## config.mk

```make
export PLATFORM = asap7
export DESIGN_NAME = systolic_array_kv
export DESIGN_NICKNAME = d
export VERILOG_FILES = /design/src/rtl/systolic_array_kv.sv
export SDC_FILE = /design/constraint.sdc
export NUM_CORES = 1
export LEC_CHECK = 0
export ABC_AREA = 1
export BUFFER_PORTS_ARGS = -buffer_cell BUFx2_ASAP7_75t_R
export CORE_UTILIZATION = 57
export CORNER = WC
export CTS_BUF_LIST = BUFx16f_ASAP7_75t_R
export DETAILED_ROUTE_END_ITERATION = 7
export PLACE_DENSITY = 0.79
export SLEW_MARGIN = 20
export SYNTH_ARGS = -nofsm -noshare
export SYNTH_HDL_FRONTEND = slang
export SYNTH_SLANG_ARGS = --single-unit
```

## constraint.sdc

```tcl
# times in ps, capacitances in fF
create_clock -name CLK -period 555 [get_ports CLK]
set_input_delay 111 -clock CLK [delete_from_list [all_inputs] [get_ports CLK]]
set_output_delay 111 -clock CLK [all_outputs]
set_load 2 [all_outputs]
```

## src/rtl/systolic_array_kv.sv

```systemverilog
// systolic_array_kv: two-row systolic priority queue of key/payload pairs.
// Row B holds the sorted chain with B[0] at the head. Row A holds pending
// entries, each no better than the B slot of its own cell. Every accepted op
// is followed by one SETTLE cycle in which each cell does one local
// compare-exchange with its neighbours.
//
// state  | meaning
// -------+----------------------------------------------------------
// READY  | idle, invariant holds, one op may be accepted this cycle
// SETTLE | local compare-exchange pass, requests ignored
module systolic_array_kv #(
    parameter int QUEUE_SIZE = 8,
    parameter int KEY_WIDTH  = 16,
    parameter int VAL_WIDTH  = 16,
    parameter int MAX_MODE   = 0
) (
    input  logic                              CLK,
    input  logic                              RST,
    input  logic                              i_wrt,
    input  logic                              i_read,
    input  logic                              i_flush,
    input  logic [KEY_WIDTH-1:0]              i_key,
    input  logic [VAL_WIDTH-1:0]              i_val,
    output logic                              o_ready,
    output logic                              o_full,
    output logic                              o_empty,
    output logic [$clog2(QUEUE_SIZE+1)-1:0]   o_count,
    output logic                              o_valid,
    output logic [KEY_WIDTH-1:0]              o_key,
    output logic [VAL_WIDTH-1:0]              o_val,
    output logic                              o_drop
);

    localparam int N  = QUEUE_SIZE / 2;
    localparam int CW = $clog2(QUEUE_SIZE + 1);
    localparam logic [CW-1:0] FULL_CNT = CW'(QUEUE_SIZE);

    typedef enum logic {ST_READY, ST_SETTLE} state_t;

    state_t state_q, state_d;

    logic                 a_vld [N];
    logic [KEY_WIDTH-1:0] a_key [N];
    logic [VAL_WIDTH-1:0] a_val [N];
    logic                 b_vld [N];
    logic [KEY_WIDTH-1:0] b_key [N];
    logic [VAL_WIDTH-1:0] b_val [N];
    logic [CW-1:0]        count_q;
    logic                 drop_q;

    // B row extended by one always-invalid slot so cell N-1 has a right neighbour
    logic                 bx_vld [N+1];
    logic [KEY_WIDTH-1:0] bx_key [N+1];
    logic [VAL_WIDTH-1:0] bx_val [N+1];

    // pull: B[k] takes the better of A[k] and B[k+1] (the row after a pop)
    logic                 pa_vld [N];
    logic [KEY_WIDTH-1:0] pa_key [N];
    logic [VAL_WIDTH-1:0] pa_val [N];
    logic                 pb_vld [N];
    logic [KEY_WIDTH-1:0] pb_key [N];
    logic [VAL_WIDTH-1:0] pb_val [N];

    // insert: row A shifted right up to its first hole, new pair at A[0]
    logic                 sa_vld [N];
    logic [KEY_WIDTH-1:0] sa_key [N];
    logic [VAL_WIDTH-1:0] sa_val [N];
    logic                 ia_vld [N];
    logic [KEY_WIDTH-1:0] ia_key [N];
    logic [VAL_WIDTH-1:0] ia_val [N];

    // settle: result of the per-cell compare-exchange
    logic                 ta_vld [N];
    logic [KEY_WIDTH-1:0] ta_key [N];
    logic [VAL_WIDTH-1:0] ta_val [N];
    logic                 tb_vld [N];
    logic [KEY_WIDTH-1:0] tb_key [N];
    logic [VAL_WIDTH-1:0] tb_val [N];

    logic do_flush, do_enq, do_deq, do_rep, drop_d, full, empty;

    // Strict ordering; an invalid slot never wins and ties never win.
    function automatic logic better(input logic va, input logic [KEY_WIDTH-1:0] ka,
                                    input logic vb, input logic [KEY_WIDTH-1:0] kb);
        if (!va) return 1'b0;
        if (!vb) return 1'b1;
        if (MAX_MODE != 0) return ka > kb;
        return ka < kb;
    endfunction

    assign full  = (count_q == FULL_CNT);
    assign empty = (count_q == '0);

    // Op decode and next state; flush outranks everything, rejected ops raise drop.
    always_comb begin
        state_d  = state_q;
        do_flush = 1'b0;
        do_enq   = 1'b0;
        do_deq   = 1'b0;
        do_rep   = 1'b0;
        drop_d   = 1'b0;
        if (state_q == ST_SETTLE) begin
            state_d = ST_READY;
        end else begin
            if (i_flush) begin
                do_flush = 1'b1;
            end else if (i_wrt && i_read) begin
                do_rep = 1'b1;
            end else if (i_wrt) begin
                do_enq = !full;
                drop_d = full;
            end else if (i_read) begin
                do_deq = !empty;
                drop_d = empty;
            end
            if (do_flush || do_enq || do_deq || do_rep) state_d = ST_SETTLE;
        end
    end

    // Extended B row with an invalid sentinel cell past the end.
    always_comb begin
        for (int k = 0; k < N; k++) begin
            bx_vld[k] = b_vld[k];
            bx_key[k] = b_key[k];
            bx_val[k] = b_val[k];
        end
        bx_vld[N] = 1'b0;
        bx_key[N] = '0;
        bx_val[N] = '0;
    end

    // Pull pass: each cell refills B[k] from A[k] or B[k+1]; the loser stays in A[k].
    always_comb begin
        for (int k = 0; k < N; k++) begin
            if (better(a_vld[k], a_key[k], bx_vld[k+1], bx_key[k+1])) begin
                pb_vld[k] = a_vld[k];
                pb_key[k] = a_key[k];
                pb_val[k] = a_val[k];
                pa_vld[k] = bx_vld[k+1];
                pa_key[k] = bx_key[k+1];
                pa_val[k] = bx_val[k+1];
            end else begin
                pb_vld[k] = bx_vld[k+1];
                pb_key[k] = bx_key[k+1];
                pb_val[k] = bx_val[k+1];
                pa_vld[k] = a_vld[k];
                pa_key[k] = a_key[k];
                pa_val[k] = a_val[k];
            end
        end
    end

    // Insert source: a replace inserts into the already-popped row.
    always_comb begin
        for (int k = 0; k < N; k++) begin
            sa_vld[k] = do_rep ? pa_vld[k] : a_vld[k];
            sa_key[k] = do_rep ? pa_key[k] : a_key[k];
            sa_val[k] = do_rep ? pa_val[k] : a_val[k];
        end
    end

    // Shift A right only up to the first hole so no stored entry falls off the end.
    always_comb begin
        logic run;
        run = 1'b1;
        for (int k = 0; k < N; k++) begin
            if (k == 0) begin
                ia_vld[k] = 1'b1;
                ia_key[k] = i_key;
                ia_val[k] = i_val;
            end else if (run) begin
                ia_vld[k] = sa_vld[k-1];
                ia_key[k] = sa_key[k-1];
                ia_val[k] = sa_val[k-1];
            end else begin
                ia_vld[k] = sa_vld[k];
                ia_key[k] = sa_key[k];
                ia_val[k] = sa_val[k];
            end
            run = run & sa_vld[k];
        end
    end

    // Settle pass: refill after a pop (head hole), otherwise swap A[k] into B[k] if better.
    always_comb begin
        for (int k = 0; k < N; k++) begin
            ta_vld[k] = a_vld[k];
            ta_key[k] = a_key[k];
            ta_val[k] = a_val[k];
            tb_vld[k] = b_vld[k];
            tb_key[k] = b_key[k];
            tb_val[k] = b_val[k];
            if (!b_vld[0]) begin
                ta_vld[k] = pa_vld[k];
                ta_key[k] = pa_key[k];
                ta_val[k] = pa_val[k];
                tb_vld[k] = pb_vld[k];
                tb_key[k] = pb_key[k];
                tb_val[k] = pb_val[k];
            end else if (better(a_vld[k], a_key[k], b_vld[k], b_key[k])) begin
                ta_vld[k] = b_vld[k];
                ta_key[k] = b_key[k];
                ta_val[k] = b_val[k];
                tb_vld[k] = a_vld[k];
                tb_key[k] = a_key[k];
                tb_val[k] = a_val[k];
            end
        end
    end

    // FSM state, occupancy count and drop pulse.
    always_ff @(posedge CLK) begin
        if (RST) begin
            state_q <= ST_READY;
            count_q <= '0;
            drop_q  <= 1'b0;
        end else begin
            state_q <= state_d;
            drop_q  <= drop_d;
            if (do_flush)                  count_q <= '0;
            else if (do_enq)               count_q <= count_q + CW'(1);
            else if (do_deq)               count_q <= count_q - CW'(1);
            else if (do_rep && empty)      count_q <= count_q + CW'(1);
        end
    end

    // Cell storage: op applied at acceptance, compare-exchange applied in SETTLE.
    always_ff @(posedge CLK) begin
        if (RST) begin
            for (int k = 0; k < N; k++) begin
                a_vld[k] <= 1'b0;
                a_key[k] <= '0;
                a_val[k] <= '0;
                b_vld[k] <= 1'b0;
                b_key[k] <= '0;
                b_val[k] <= '0;
            end
        end else if (state_q == ST_SETTLE) begin
            for (int k = 0; k < N; k++) begin
                a_vld[k] <= ta_vld[k];
                a_key[k] <= ta_key[k];
                a_val[k] <= ta_val[k];
                b_vld[k] <= tb_vld[k];
                b_key[k] <= tb_key[k];
                b_val[k] <= tb_val[k];
            end
        end else if (do_flush) begin
            for (int k = 0; k < N; k++) begin
                a_vld[k] <= 1'b0;
                b_vld[k] <= 1'b0;
            end
        end else if (do_enq) begin
            for (int k = 0; k < N; k++) begin
                a_vld[k] <= ia_vld[k];
                a_key[k] <= ia_key[k];
                a_val[k] <= ia_val[k];
            end
        end else if (do_deq) begin
            b_vld[0] <= 1'b0;
        end else if (do_rep) begin
            for (int k = 0; k < N; k++) begin
                a_vld[k] <= ia_vld[k];
                a_key[k] <= ia_key[k];
                a_val[k] <= ia_val[k];
                b_vld[k] <= pb_vld[k];
                b_key[k] <= pb_key[k];
                b_val[k] <= pb_val[k];
            end
        end
    end

    assign o_ready = (state_q == ST_READY);
    assign o_full  = full;
    assign o_empty = empty;
    assign o_count = count_q;
    assign o_valid = b_vld[0];
    assign o_key   = b_vld[0] ? b_key[0] : '0;
    assign o_val   = b_vld[0] ? b_val[0] : '0;
    assign o_drop  = drop_q;

endmodule

```

## asap7_excerpts/config.mk

```make
# Some lines of asap7/config.mk
# A value set with ?= is a default, which the design's own settings replace.
export DONT_USE_CELLS          = *x1p*_ASAP7* *xp*_ASAP7*
export DONT_USE_CELLS          += SDF* ICG*
export PLACE_DENSITY ?= 0.60
export MIN_ROUTING_LAYER       ?= M2
export MIN_CLK_ROUTING_LAYER   ?= M4
export MAX_ROUTING_LAYER       ?= M7
```

## asap7_excerpts/tech.lef

```lef
# Some lines of asap7/lef/asap7_tech_1x_201209.lef
LAYER M2
  TYPE ROUTING ;
  DIRECTION HORIZONTAL ;
  WIDTH 0.018 ;
  PITCH 0.045 0.036 ;
END M2
LAYER M3
  TYPE ROUTING ;
  DIRECTION VERTICAL ;
  PITCH 0.036 ;
  WIDTH 0.018 ;
END M3
LAYER M4
  TYPE ROUTING ;
  DIRECTION HORIZONTAL ;
  PITCH 0.048 ;
  WIDTH 0.024 ;
END M4
LAYER M5
  TYPE ROUTING ;
  DIRECTION VERTICAL ;
  PITCH 0.048 ;
  WIDTH 0.024 ;
END M5
LAYER M6
  TYPE ROUTING ;
  DIRECTION HORIZONTAL ;
  PITCH 0.064 ;
  WIDTH 0.032 ;
END M6
LAYER M7
  TYPE ROUTING ;
  DIRECTION VERTICAL ;
  PITCH 0.064 ;
  WIDTH 0.032 ;
  TYPE ROUTING ;
  DIRECTION VERTICAL ;
END M7
# Some lines of asap7/lef/asap7sc7p5t_28_R_1x_220121a.lef
SITE asap7sc7p5t
  CLASS CORE ;
  SIZE 0.054 BY 0.270 ;
END asap7sc7p5t
```

## asap7_excerpts/setRC.tcl

```tcl
# Some lines of asap7/setRC.tcl
# Resistance in kohm and capacitance in fF, per um of wire. Final timing uses extracted values instead.
set_layer_rc -layer M2 -resistance 4.62311E-02 -capacitance 1.84542E-01
set_layer_rc -layer M3 -resistance 3.63251E-02 -capacitance 1.53955E-01
set_layer_rc -layer M4 -resistance 2.03083E-02 -capacitance 1.89434E-01
set_layer_rc -layer M5 -resistance 1.93005E-02 -capacitance 1.71593E-01
set_layer_rc -layer M6 -resistance 1.18619E-02 -capacitance 1.76146E-01
set_layer_rc -layer M7 -resistance 1.25311E-02 -capacitance 1.47030E-01
set_wire_rc -signal -resistance 3.23151E-02 -capacitance 1.73323E-01
set_wire_rc -clock -resistance 5.13971E-02 -capacitance 1.44549E-01
```

## asap7_excerpts/cells.lib

```liberty
/* Parts of the Liberty data used for synthesis and timing (excerpt, values as in the source).
   Cells: for some kinds of gate, the type with the most instances after synthesis of the first run.
   It also covers part of the worst setup path after layout of the first run. Some of that path's
   arcs have their delay table, in full. Of an arc's conditions, only those that set its delay on
   the path are kept. Units and nominal conditions, the same in each file, are given once. Other
   cells, attributes and tables are omitted. */
/* asap7/lib/NLDM/asap7sc7p5t_AO_RVT_SS_nldm_211120.lib.gz */
library (asap7sc7p5t_AO_RVT_SS_nldm_211120) {
  delay_model : table_lookup;
  capacitive_load_unit (1,ff);
  leakage_power_unit : "1pW";
  time_unit : "1ps";
  voltage_unit : "1V";
  nom_temperature : 100;
  nom_voltage : 0.63;
  operating_conditions (PVT_0P63V_100C) {
    process : 1;
    temperature : 100;
    voltage : 0.63;
  }
  cell (AOI21x1_ASAP7_75t_R) {
    area : 0.11664;
    leakage_power () {
      value : 1808.77;
    }
    pin (Y) {
      direction : output;
      function : "(!A1 * !B) + (!A2 * !B)";
    }
    pin (A1) {
      direction : input;
      capacitance : 1.02945;
    }
    pin (A2) {
      direction : input;
      capacitance : 0.885352;
    }
    pin (B) {
      direction : input;
      capacitance : 1.06635;
    }
  }
}
/* asap7/lib/NLDM/asap7sc7p5t_INVBUF_RVT_SS_nldm_220122.lib.gz */
library (asap7sc7p5t_INVBUF_RVT_SS_nldm_211120) {
  lu_table_template (delay_template_7x7_x1) {
    variable_1 : input_net_transition;
    variable_2 : total_output_net_capacitance;
  }
  cell (BUFx10_ASAP7_75t_R) {
    area : 0.20412;
    pin (Y) {
      direction : output;
      function : "A";
      timing () {
        related_pin : "A";
        timing_sense : positive_unate;
        timing_type : combinational;
        cell_fall (delay_template_7x7_x1) {
          index_1 ("5, 10, 20, 40, 80, 160, 320");
          index_2 ("5.76, 11.52, 23.04, 46.08, 92.16, 184.32, 368.64");
          values ( \
            "32.3853, 36.8592, 44.1541, 56.7134, 80.0763, 125.787, 216.739", \
            "34.0828, 38.5635, 45.8625, 58.4342, 81.7716, 127.486, 218.423", \
            "37.6136, 42.1007, 49.3961, 61.9774, 85.3531, 131.075, 222.003", \
            "45.1951, 49.647, 57.0122, 69.4971, 92.7854, 138.49, 229.458", \
            "57.9584, 62.5865, 70.0103, 82.6029, 105.937, 151.331, 242.296", \
            "75.3823, 80.4939, 88.4655, 101.616, 124.958, 170.471, 261.247", \
            "98.1102, 103.774, 112.68, 126.6, 150.606, 196.411, 287.094" \
          );
        }
      }
    }
    pin (A) {
      direction : input;
      capacitance : 1.12356;
    }
  }
}
/* asap7/lib/NLDM/asap7sc7p5t_OA_RVT_SS_nldm_211120.lib.gz */
library (asap7sc7p5t_OA_RVT_SS_nldm_211120) {
  lu_table_template (delay_template_7x7_x1) {
    variable_1 : input_net_transition;
    variable_2 : total_output_net_capacitance;
  }
  cell (OAI21x1_ASAP7_75t_R) {
    area : 0.11664;
    leakage_power () {
      value : 1909.21;
    }
    pin (Y) {
      direction : output;
      function : "(!A1 * !A2) + (!B)";
      timing () {
        related_pin : "B";
        timing_sense : negative_unate;
        timing_type : combinational;
        when : "(!A1 * A2)";
        cell_fall (delay_template_7x7_x1) {
          index_1 ("5, 10, 20, 40, 80, 160, 320");
          index_2 ("0.72, 1.44, 2.88, 5.76, 11.52, 23.04, 46.08");
          values ( \
            "11.4153, 14.6976, 21.1678, 33.7366, 58.9104, 109.034, 209.31", \
            "12.956, 16.2643, 22.6897, 35.372, 60.4675, 110.628, 210.918", \
            "16.2831, 19.6217, 26.0018, 38.6751, 63.8983, 114.026, 214.193", \
            "21.2404, 25.5968, 32.918, 45.6785, 70.674, 120.624, 220.797", \
            "27.8851, 33.9448, 43.7124, 59.3138, 84.8061, 134.846, 234.697", \
            "37.1255, 45.199, 58.4517, 79.5789, 112.051, 162.29, 262.003", \
            "50.0386, 60.8046, 78.3693, 106.97, 150.131, 216.462, 319.775" \
          );
        }
      }
    }
    pin (A1) {
      direction : input;
      capacitance : 1.02824;
    }
    pin (A2) {
      direction : input;
      capacitance : 0.874367;
    }
    pin (B) {
      direction : input;
      capacitance : 1.16756;
    }
  }
}
/* asap7/lib/NLDM/asap7sc7p5t_SIMPLE_RVT_SS_nldm_211120.lib.gz */
library (asap7sc7p5t_SIMPLE_RVT_SS_nldm_211120) {
  lu_table_template (delay_template_7x7_x1) {
    variable_1 : input_net_transition;
    variable_2 : total_output_net_capacitance;
  }
  cell (NAND2x1_ASAP7_75t_R) {
    area : 0.08748;
    leakage_power () {
      value : 1019.9;
    }
    pin (Y) {
      direction : output;
      function : "(!A) + (!B)";
    }
    pin (A) {
      direction : input;
      capacitance : 0.924899;
    }
    pin (B) {
      direction : input;
      capacitance : 0.924444;
    }
  }
  cell (NOR2x1_ASAP7_75t_R) {
    area : 0.08748;
    pin (Y) {
      direction : output;
      function : "(!A * !B)";
      timing () {
        related_pin : "B";
        timing_sense : negative_unate;
        timing_type : combinational;
        cell_rise (delay_template_7x7_x1) {
          index_1 ("5, 10, 20, 40, 80, 160, 320");
          index_2 ("0.72, 1.44, 2.88, 5.76, 11.52, 23.04, 46.08");
          values ( \
            "12.1889, 16.9342, 26.1668, 44.5129, 81.1016, 154.208, 300.317", \
            "13.4956, 18.2622, 27.5688, 45.9378, 82.7083, 155.675, 301.895", \
            "16.5138, 21.2471, 30.6211, 48.9933, 85.4895, 158.619, 304.702", \
            "20.4932, 26.8619, 36.9603, 55.316, 91.9271, 164.929, 310.919", \
            "25.4163, 33.7926, 47.462, 68.3238, 104.858, 177.894, 323.032", \
            "30.898, 42.3245, 60.5409, 88.2329, 130.883, 203.894, 349.498", \
            "36.5327, 51.5052, 75.9461, 112.316, 169.817, 256.109, 400.973" \
          );
        }
      }
    }
    pin (A) {
      direction : input;
      capacitance : 0.940205;
    }
    pin (B) {
      direction : input;
      capacitance : 0.955654;
    }
  }
}
```

; ---- Use of the excerpt's cells after synthesis of the first run
[synth_cells_by_type]
columns = cell, n, area_um2
row1 = OAI21x1, 467, 54.471
row2 = NAND2x1, 434, 37.966
row3 = AOI21x1, 394, 45.956
row4 = NOR2x1, 336, 29.393
row5 = types not in the excerpt (34), 1619, 198.273
row6 = all cells, 3250, 366.060

; ---- Slew, load and delay along the final worst setup path of the first run
; Loads are pin plus wire capacitance. Wire resistance can move a delay away from a plain table lookup.
[layout_launch]
kind = reg2reg
launch_clock_arrival_ps = 99.0
[layout_arcs]
columns = cell, arc, edges, wire_delay_in_ps, input_slew_ps, fanout, load_fF, cell_delay_ps, out_arrival_ps
row1 = DFFHQNx1, CLK to QN, rise to fall, 0.0, 21.6, 5, 4.38, 106.1, 205.1
row2 = XOR2x2, A to Y, fall to rise, 0.4, 71.7, 1, 1.01, 63.9, 269.4
row3 = NOR2x1, A to Y, rise to fall, 0.1, 17.9, 2, 1.65, 21.3, 290.7
row4 = BUFx2, A to Y, fall to fall, 0.2, 24.9, 1, 0.95, 33.1, 324.0
row5 = AOI21x1, A2 to Y, fall to rise, 0.1, 12.4, 1, 1.36, 21.0, 345.0
row6 = OAI21x1, B to Y, rise to fall, 0.1, 32.0, 2, 2.65, 29.0, 374.1
row7 = AOI21x1, B to Y, fall to rise, 0.2, 35.5, 1, 1.23, 27.3, 401.6
row8 = OAI21x1, A2 to Y, rise to fall, 0.2, 32.9, 1, 1.23, 20.0, 421.8
row9 = BUFx6f, A to Y, fall to fall, 0.1, 31.2, 7, 7.50, 37.6, 459.5
row10 = BUFx10, A to Y, fall to fall, 0.3, 20.6, 9, 14.10, 40.4, 500.2
row11 = NOR2x1, B to Y, fall to rise, 8.7, 39.5, 2, 2.17, 31.7, 540.6
row12 = OAI21x1, A2 to Y, rise to fall, 0.2, 43.2, 2, 2.06, 26.3, 567.1
row13 = AOI21x1, A2 to Y, fall to rise, 0.1, 61.6, 1, 1.49, 32.1, 599.3
row14 = OAI21x1, A1 to Y, rise to fall, 0.2, 69.5, 1, 1.25, 25.4, 624.9
row15 = AOI21x1, A2 to Y, fall to rise, 0.1, 26.8, 1, 0.87, 21.2, 646.2
[layout_capture]
arrival_ps = 646.3
t_required_ps = 627.1
path_slack_ps = -19.2

==> reports/results.ini, run 1 <==
[clock_network]
cts_sinks=270
htree_levels=1
clk_path_buf_depth=3
cts_tree=done
worst_skew_pair.late_latency_ps=101
clk_pin_slew_ps=23
cts-root-buf=BUFx16f
cts_buffers=17

[power]
power_leakage_nw=5400
ir_drop_v=0.00246
p_comb_share_pct=40.8
p_sw_share_pct=37.6
intPower_mw=0.947
p_sw_mw=0.573
pwr_density_cell_mw_per_mm2=3750
pwr-share-seq_pct=36.4
clkPwrFrac_pct=22.9
p_total_mw=1.53

[grt]
grt_pass1_wl_mm=13.9
overflow=0
grt_pass1_vias=27000
grt_max_degree=50
grt_usage_pct=14.2

[floorplanning]
die_x_um=27.3
dieArea_sq_um=748
row_count=93
initial_core_util_pct=57.7
die_y_um=27.3
ios=78
coreArea_sq_um=635

[route]
drcViolationCount=0
dr.pass1.iters=4
first_iter_violations=521
finalWirelength_mm=9.09
wire_per_inst_um=2.43
vias=30000
ant_nets=0
drt-vias-per-instance=8.04

[timing]
worst_pin_slew_ps=260
drv_slew=0
fin_crit_sh_pct=103
layout_setup_ws_ps=-19.2
max_freq_mhz=1740
setup_viol=72
slew_headroom_pct=18.8
final_hold_viol_count=0
finalCriticalPeriod_ps=574
hold-worst-slack_ps=60.7
grt_setup_unrepaired=true
fin_worst_skew_ps=11.6

[yosys]
synth_area_leaders=DFFHQNx1 22%, OAI21x1 15%, AOI21x1 13%, NAND2x1 10%, NOR2x1 8.0%
async_flop_share_pct=0
synth_top_cell_by_area=DFFHQNx1
synth_comb_area_leader=compound AO/OA/AOI/OAI gates
ys.flop_type=DFFHQNx1
synth-xor-area-share_pct=2.23
ys_types=38
syn-num-nets=3287
syn_inst=3250
synth-adder-area-share_pct=0.430
ys_seq_area_share_pct=21.5
synthSimpleGateAreaFrac_pct=23.0
avgSynthCellArea_sq_um=0.113
yosysTopAreaCellShare_pct=21.5
synth-compound-area-share_pct=43.0
synth_area_sq_um=366
ys_seq_elements=270
yosys_warnings=1

[critical_path]
crit_type=register to register
cp.arrival_ps=646
crit_fanout=9
ff2ff_path_depth=14
worstSetupEndpointType=register
start_kind=register
path_cells=XOR2x2 -> NOR2x1 -> BUFx2 -> AOI21x1 -> OAI21x1 -> AOI21x1 -> OAI21x1 -> BUFx6f -> BUFx10 -> NOR2x1 -> OAI21x1 -> AOI21x1 -> OAI21x1 -> AOI21x1
max_stage_delay_ps=106
required_ps=627
cp_slowest_cell=DFFHQNx1

[place]
placed_area_sq_um=392
portBuffers=77
dpl.hpwl_mm=6.84
dp_worst_setup_slack_ps=-25.3
place.gp.congestion=0.622

[final_layout]
syn_to_final_growth_pct=11.1
drive_above_1_share_pct=26.1
fin_area_sq_um=407
antenna_cells=0
finalNetCount=3531

[outcome]
violations=negative setup slack
outcome=finished with violations

[run]
maxCapViolations=0

[hold_path]
hold_depth=3
hold_class=input pin to register

layout by cell type, fill, tap and decap left out, types with 75 or more instances in the layout:
| cell | synthesis | layout |
|---|---|---|
| AOI21x1 | 394 | 394 |
| DFFHQNx1 | 270 | 266 |
| INVx1 | 304 | 285 |
| AND2x2 | 78 | 77 |
| AO21x1 | 202 | 200 |
| BUFx6f | 1 | 75 |
| NAND2x1 | 434 | 423 |
| OA21x2 | 145 | 145 |
| NOR2x1 | 336 | 323 |
| BUFx2 | 250 | 334 |
| OAI21x1 | 467 | 467 |
stage by stage:
| stage | cells | setup TNS (ps) | util (%) |
|---|---|---|---|
| 2_1_floorplan | 3250 | -573 | - |
| 3_3_place_gp | 3660 | -884 | 61.8 |
| 3_5_place_dp | 3662 | -1351 | 61.8 |
| 4_1_cts | 3700 | -13.3 | 63.0 |
| 5_1_grt | 3737 | -2038 | 64.1 |
| 6_report | 3737 | -658 | 64.1 |
power groups by stage:
| stage | registers [mW] | logic (mW) | clock network (mW) |
|---|---|---|---|
| 2_1_floorplan | 0.558 | 0.501 | 0 |
| 3_3_place_gp | 0.567 | 0.583 | 0 |
| 3_5_place_dp | 0.569 | 0.596 | 0 |
| 4_1_cts | 0.554 | 0.601 | 0.346 |
| 5_1_grt | 0.557 | 0.647 | 0.360 |
| 6_report | 0.555 | 0.622 | 0.349 |
final cells by class:
class,instances,area (sq um)
clock buffer,18,5.77
clock inverter,11,0.642
fill,3014,228
inverter,311,14.2
multi-input combinational,2384,254
sequential,270,78.8
tap,233,6.79
timing repair buffer,510,46.6
Yosys cell counts, types with 9 or more instances:
cell,instances
XNOR2x2,25
OAI21x1,467
BUFx3,21
AO32x1,34
AOI21x1,394
XOR2x2,26
OR3x1,21
AO21x1,202
AOI22x1,52
DFFHQNx1,270
BUFx4f,9
MAJx2,12
AND2x2,78
NAND2x1,434
INVx1,304
OA21x2,145
AOI211x1,33
AND3x1,34
BUFx2,250
NOR2x1,336
AO22x1,39
NOR3x1,19
what timing repair did:
| action | 4_1_cts | 5_1_grt |
|---|---|---|
| setup buffers | 8 | 28 |
| endpoints found under the setup margin | 120 | 227 |
| hold buffers | 0 | 0 |
| gates cloned | 1 | 10 |
| gates resized for setup | 12 | 113 |
| pin swaps | 4 | 38 |
kinds of logic after synthesis:
family / after synthesis
fa+ha+maj: 12
compound gates: 1381
simple gates: 936
xor+xnor: 51
flops: 270
buf+inv: 600
registers in the layout, indices dropped and copies added (netlist names):
signal   count
state_q      1
o_drop       1
b_val       64
b_vld        4
o_count      4
b_key       64
a_vld        4
a_key       64
a_val       64
critical path, delay by kind of cell, from the launching register on:
kind / cells / cell delay (ps)
AO/OA/AOI/OAI: 8 / 202
buffers and inverters: 3 / 111
flip-flops: 1 / 106
XOR/XNOR: 1 / 64
AND/OR/NAND/NOR: 2 / 53
per-layer routing:
metal	vias to the layer above	wire (um)	share of wire, %	track usage [%]
M7	-	0	0	0
M6	0	0	0	0
M5	0	222	2.4	2.12
M4	200	1160	13	2.43
M3	2225	4630	51	30.0
M2	16300	3080	34	33.8
M1	11300	-	-	-
worst paths after layout:
path	startpoint	end	slack, ps
hold / removal	i_flush	a_vld[0]	61
setup / recovery	a_key[1][15]	a_val[1][12]	-19
setup reg to reg	a_key[1][15]	a_val[1][12]	-19
hold reg to reg	b_val[0][5]	b_val[0][5]	97
Power figures use the tool's default switching activity.
==> run 2, diff against run 1 <==
PLACE_DENSITY = 0.76   (was 0.79)
clock period = 690 ps   (was 555 ps; I/O delays follow)
==> run 2 against run 1 <==
Effect of this change: the flow now finishes without violations; final cell count down 8.1%; clock power shrank 16%; clock-buffer cell count up 1; maximum frequency is 11% lower; routed wire length shrank 2.2%; largest power group is now registers.
==> reports/results.ini, run 2 (same netlist as run 1, synthesis figures left out) <==
[clock_network]
cts-root-buf=BUFx16f
ctsHoldBuffers=0  ; unchanged
cts_buffers=18  ; +1
htree_levels=1  ; unchanged
cts_tree=done
cts_sinks=270  ; unchanged
clk_pin_slew_ps=21  ; about the same
worst_skew_pair.late_latency_ps=103  ; about the same
ctsResizeCount=0  ; -12
postCtsSetupRepairBufs=0  ; -8
clk_path_buf_depth=3  ; unchanged

[critical_path]
critPathTopFamily=simple AND/OR/NAND/NOR gates
start_kind=register
crit_type=register to register
critPathBufInv=4  ; +1
cp.arrival_ps=717  ; +71 ps
required_ps=764  ; +137 ps
path_cells=INVx2 -> NOR2x1 -> NAND2x2 -> INVx8 -> AO21x1 -> NOR2x2 -> AND2x4 -> INVx2 -> AOI21x1 -> NAND3x2 -> BUFx2 -> NOR2x1 -> AOI21x1
crit_fanout=19  ; +10
cp_slowest_cell=DFFHQNx1
max_stage_delay_ps=105  ; about the same
worstSetupEndpointType=register

[floorplanning]
row_count=93  ; unchanged
coreArea_sq_um=635  ; unchanged
die_y_um=27.3  ; unchanged
dieArea_sq_um=748  ; unchanged
ios=78  ; unchanged
die_x_um=27.3  ; unchanged
initial_core_util_pct=57.7  ; unchanged

[route]
drcViolationCount=0  ; unchanged
first_iter_violations=595  ; +14%
wire_per_inst_um=2.59  ; +6.4%
finalWirelength_mm=8.88  ; -2.2%
ant_nets=0  ; unchanged
dr.pass1.iters=4  ; unchanged
drt-vias-per-instance=8.33  ; +3.6%
vias=28600  ; -4.8%

[final_layout]
finalNonFillerCells=3435  ; -8.1%
mostFrequentLayoutCells=467 x OAI21x1, 433 x NAND2x1, 394 x AOI21x1
drive_above_1_share_pct=17.4  ; -8.7 points
fin_area_sq_um=376  ; -7.4%
fillers=3295  ; +9.3%
layout_commonest_cell=OAI21x1
finalNetCount=3228  ; -8.6%
antenna_cells=0  ; unchanged
syn_to_final_growth_pct=2.83

[place]
place.gp.congestion=0.606  ; -2.6%
dpl.cell_count=3400  ; -7.2%
placed_area_sq_um=369  ; -6.0%
portBuffers=77  ; unchanged
dpl.hpwl_mm=6.42  ; -6.2%

[timing]
finalCriticalPeriod_ps=643  ; +68.6 ps
max_freq_mhz=1560  ; -11%
slew_headroom_pct=19.8  ; +1.1 points
hold-worst-slack_ps=58.8  ; -1.91 ps
grt_setup_unrepaired=false
final_hold_viol_count=0  ; unchanged
worst_pin_slew_ps=256  ; -3.47 ps
tns_ps=0  ; +658 ps
fin_worst_skew_ps=9.90  ; -1.72 ps
fin_crit_sh_pct=93.1  ; -10 points
drv_slew=0  ; unchanged
setup_viol=0  ; -100%

[grt]
grt_pass1_vias=26000  ; -3.8%
grt_pass1_wl_mm=13.8  ; -1.0%
grt_max_degree=50  ; unchanged
overflow=0  ; unchanged
grt_usage_pct=14.2  ; about the same

[run]
maxCapViolations=0  ; unchanged

[outcome]
outcome=finished clean

[power]
power_leakage_nw=4650  ; -14%
pwr_density_cell_mw_per_mm2=3160  ; -16%
p_total_mw=1.19  ; -22%
ir_drop_v=0.00168  ; -32%

[hold_path]
hold_class=input pin to register

[run 2: final cells by class]
cell class / count / area (sq um) / share of cell area [%]
clock buffers: 19 / 6.09 / 1.62
clock inverters: 12 / 0.642 / 0.170
inverters: 311 / 14.0 / 3.71
multi-input cells: 2380 / 252 / 66.8
flip-flops and latches: 270 / 78.8 / 20.9
well taps: 233 / 6.79 / 1.80
repair buffers: 210 / 18.6 / 4.94
[run 2: worst reg2reg max path, delay by kind of cell (launching register included)]
kind | cells | stage delay (ps)
buffers and inverters | 4 | 149
and+or+nand+nor | 6 | 258
DFF | 1 | 105
AOI/OAI and AO/OA | 3 | 105
[run 2: final timing paths]
check	start	to	slack, ps	cells after the start
max	state_q	a_val[3][0]	47	13
max reg2reg	state_q	a_val[3][0]	47	13
min reg2reg	b_val[0][15]	b_val[0][15]	96	3
min	i_flush	a_vld[0]	59	2
[run 2: power by group]
| group | total [mW] | switching (mW) | leakage, nW | internal [mW] |
|---|---|---|---|---|
| sequential | 0.454 | 0.0408 | 729 | 0.412 |
| clock | 0.292 | 0.140 | 141 | 0.151 |
| combinational | 0.443 | 0.269 | 3780 | 0.170 |
| total | 1.19 | 0.450 | 4650 | 0.733 |
[run 2: metal layers]
layer	wire length (um)	vias up	part of all wire (%)	global-route usage [%]
M7	0	-	0	0
M6	0	0	0	0
M5	112	0	1.3	1.43
M4	1170	128	13	2.91
M3	4440	2135	50	30.1
M2	3170	15600	36	33.9
M1	-	10700	-	-
[run 2: per-stage QoR]
stage | util, % | setup slack [ps]
after CTS | 59.2 | 25.7
after global routing | 59.3 | 30.4
after detailed placement | 58.1 | -32.1
after global placement | 58.1 | -17.0
final | 59.3 | 47.3
after floorplan | - | 78.0
==> run 3, diff against run 2 <==
--- a/constraint.sdc
+++ b/constraint.sdc
@@ -4,2 +4,2 @@
 set_output_delay 138 -clock CLK [all_outputs]
-set_load 2 [all_outputs]
+set_load 10 [all_outputs]
==> run 3 against run 2 <==
Effect of this change: design area grew 0.12%; die area did not move; flip-flop and latch count unchanged; highest routed layer unchanged.
==> reports/results.ini, run 3 (same netlist as run 1, synthesis figures left out) <==
[timing]
finalCriticalPeriod_ps=670  ; +27.2 ps
fin_worst_skew_ps=13.2  ; +3.34 ps
worst_pin_slew_ps=255  ; -1.71 ps
setup_viol=0  ; unchanged
max_freq_mhz=1490  ; -4.1%
hold-worst-slack_ps=61.7  ; +2.93 ps
fin_crit_sh_pct=97.1  ; +3.9 points
grt_setup_unrepaired=false
final_hold_viol_count=0  ; unchanged
slew_headroom_pct=20.4  ; +0.53 points
drv_slew=0  ; unchanged

[grt]
grt.m4_usage_pct=2.55  ; -0.36 points
grt_use_m2_pct=34.3  ; +0.38 points
overflow=0  ; unchanged
grt_usage_pct=14.1  ; -0.074 points
grt_pass1_wl_mm=13.7  ; -0.64%
grt_max_degree=50  ; unchanged
grt_pass1_vias=25800  ; -0.71%
grt_util_m3_pct=29.5  ; -0.60 points
top_usage_layer=M2

[clock_network]
postCtsSetupRepairBufs=0  ; unchanged
cts_tree=done
cts_buffers=18  ; unchanged
clk_path_buf_depth=3  ; unchanged
cts-root-buf=BUFx16f
worst_skew_pair.late_latency_ps=104  ; +2 ps
cts_sinks=270  ; unchanged
htree_levels=1  ; unchanged
clk_pin_slew_ps=25  ; +3 ps
ctsHoldBuffers=0  ; unchanged
ctsResizeCount=0  ; unchanged

[power]
power_leakage_nw=4670  ; +0.47%
p_total_mw=1.20  ; +1.3%
pwr_density_cell_mw_per_mm2=3190  ; +1.2%
ir_drop_v=0.00197  ; +17%

[critical_path]
rr_endpoint=a_val[0][8]
ff2ff_path_depth=7  ; -6
path_cells=INVx3 -> AND2x2 -> INVx1 -> AOI21x1 -> BUFx5 -> OAI21x1 -> OAI21x1
cp_slowest_cell=DFFHQNx3
max_stage_delay_ps=138  ; +33 ps
cp.arrival_ps=744  ; +26 ps
start_kind=register
r2r_slack_ps=20  ; -27 ps
required_ps=764  ; about the same
crit_type=register to register
crit_fanout=38  ; +19
cp-startpoint=b_vld[0][0]
r2r-start=b_vld[0][0]
worstSetupEndpointType=register
cp_common_cell=OAI21x1
crit_end=a_val[0][8]

[outcome]
outcome=finished clean

[hold_path]
hold_class=input pin to register

[final_layout]
fillers=3223  ; -2.2%
fin_area_sq_um=377  ; +0.12%
antenna_cells=0  ; unchanged
syn_to_final_growth_pct=2.95
finalNonFillerCells=3436  ; +0.029%
multi_input_area_sq_um=251  ; about the same
layout_commonest_cell=OAI21x1
mostFrequentLayoutCells=467 x OAI21x1, 434 x NAND2x1, 394 x AOI21x1
finalNetCount=3229  ; +0.031%
register_area_sq_um=78.8  ; unchanged
drive_above_1_share_pct=17.3  ; -0.068 points
fin_util_pct=59.4  ; +0.069 points

[route]
first_iter_violations=457  ; -23%
drcViolationCount=0  ; unchanged
wl_m2_mm=3.21  ; +1.2%
drt-vias-per-instance=8.33  ; about the same
vias=28600  ; +0.070%
wire_per_inst_um=2.57  ; -0.45%
m3WireLength_mm=4.38  ; -1.2%
ant_nets=0  ; unchanged
finalWirelength_mm=8.85  ; -0.42%
dr.pass1.iters=4  ; unchanged
wl_m4_mm=1.12  ; -3.9%

[floorplanning]
die_x_um=27.3  ; unchanged
dieArea_sq_um=748  ; unchanged
die_y_um=27.3  ; unchanged
row_count=93  ; unchanged
coreArea_sq_um=635  ; unchanged
ios=78  ; unchanged
initial_core_util_pct=57.7  ; unchanged

[place]
dpl.cell_count=3403  ; +0.088%
place.gp.congestion=0.613  ; +1.1%
dpl.hpwl_mm=6.40  ; -0.26%
placed_area_sq_um=369  ; about the same
portBuffers=77  ; unchanged

[run]
maxCapViolations=0  ; unchanged

## run 3: layout make-up
class                   instances  share of cell area [%]
clock buffers                  21                    1.79
clock inverters                10                   0.155
inverters                     311                    3.71
multi-input cells            2380                    66.7
flip-flops and latches        270                    20.9
well taps                     233                    1.80
repair buffers                211                    4.91
## run 3: worst min path at each step
stage | startpoint | end | slack, ps | cells past startpoint
after floorplan | b_val[0][15] | b_val[0][15] | 93 | 3
after global placement | b_val[0][15] | b_val[0][15] | 95 | 3
after detailed placement | b_val[0][1] | b_val[0][1] | 97 | 3
after CTS | i_flush | a_vld[0] | 57 | 2
after global routing | i_flush | a_vld[0] | 59 | 2
final | i_flush | a_vld[0] | 62 | 2
## run 3: per-layer routing
layer / vias up / share of wire, %
M4: 129 / 13
M1: 10700 / -
M2: 15700 / 36
M7: - / 0
M6: 0 / 0
M5: 0 / 1.5
M3: 2015 / 50
## run 3: metrics by stage
stage	setup TNS [ps]	worst slack [ps]
floorplan	0	16.9
global placement	-93.1	-6.54
detailed placement	-368	-19.0
CTS	0	14.8
global route	0	7.55
finish	0	20.1
## run 3: worst max-delay path: cells and delay by family (launching register included)
kind            cells  cell delay, ps
compound gates      3             144
buf+inv             3             266
flops               1             138
simple gates        1              55
## run 3: report_power, final
part | internal [mW] | switching (mW)
sequential | 0.412 | 0.0401
combinational | 0.169 | 0.271
clock | 0.167 | 0.141
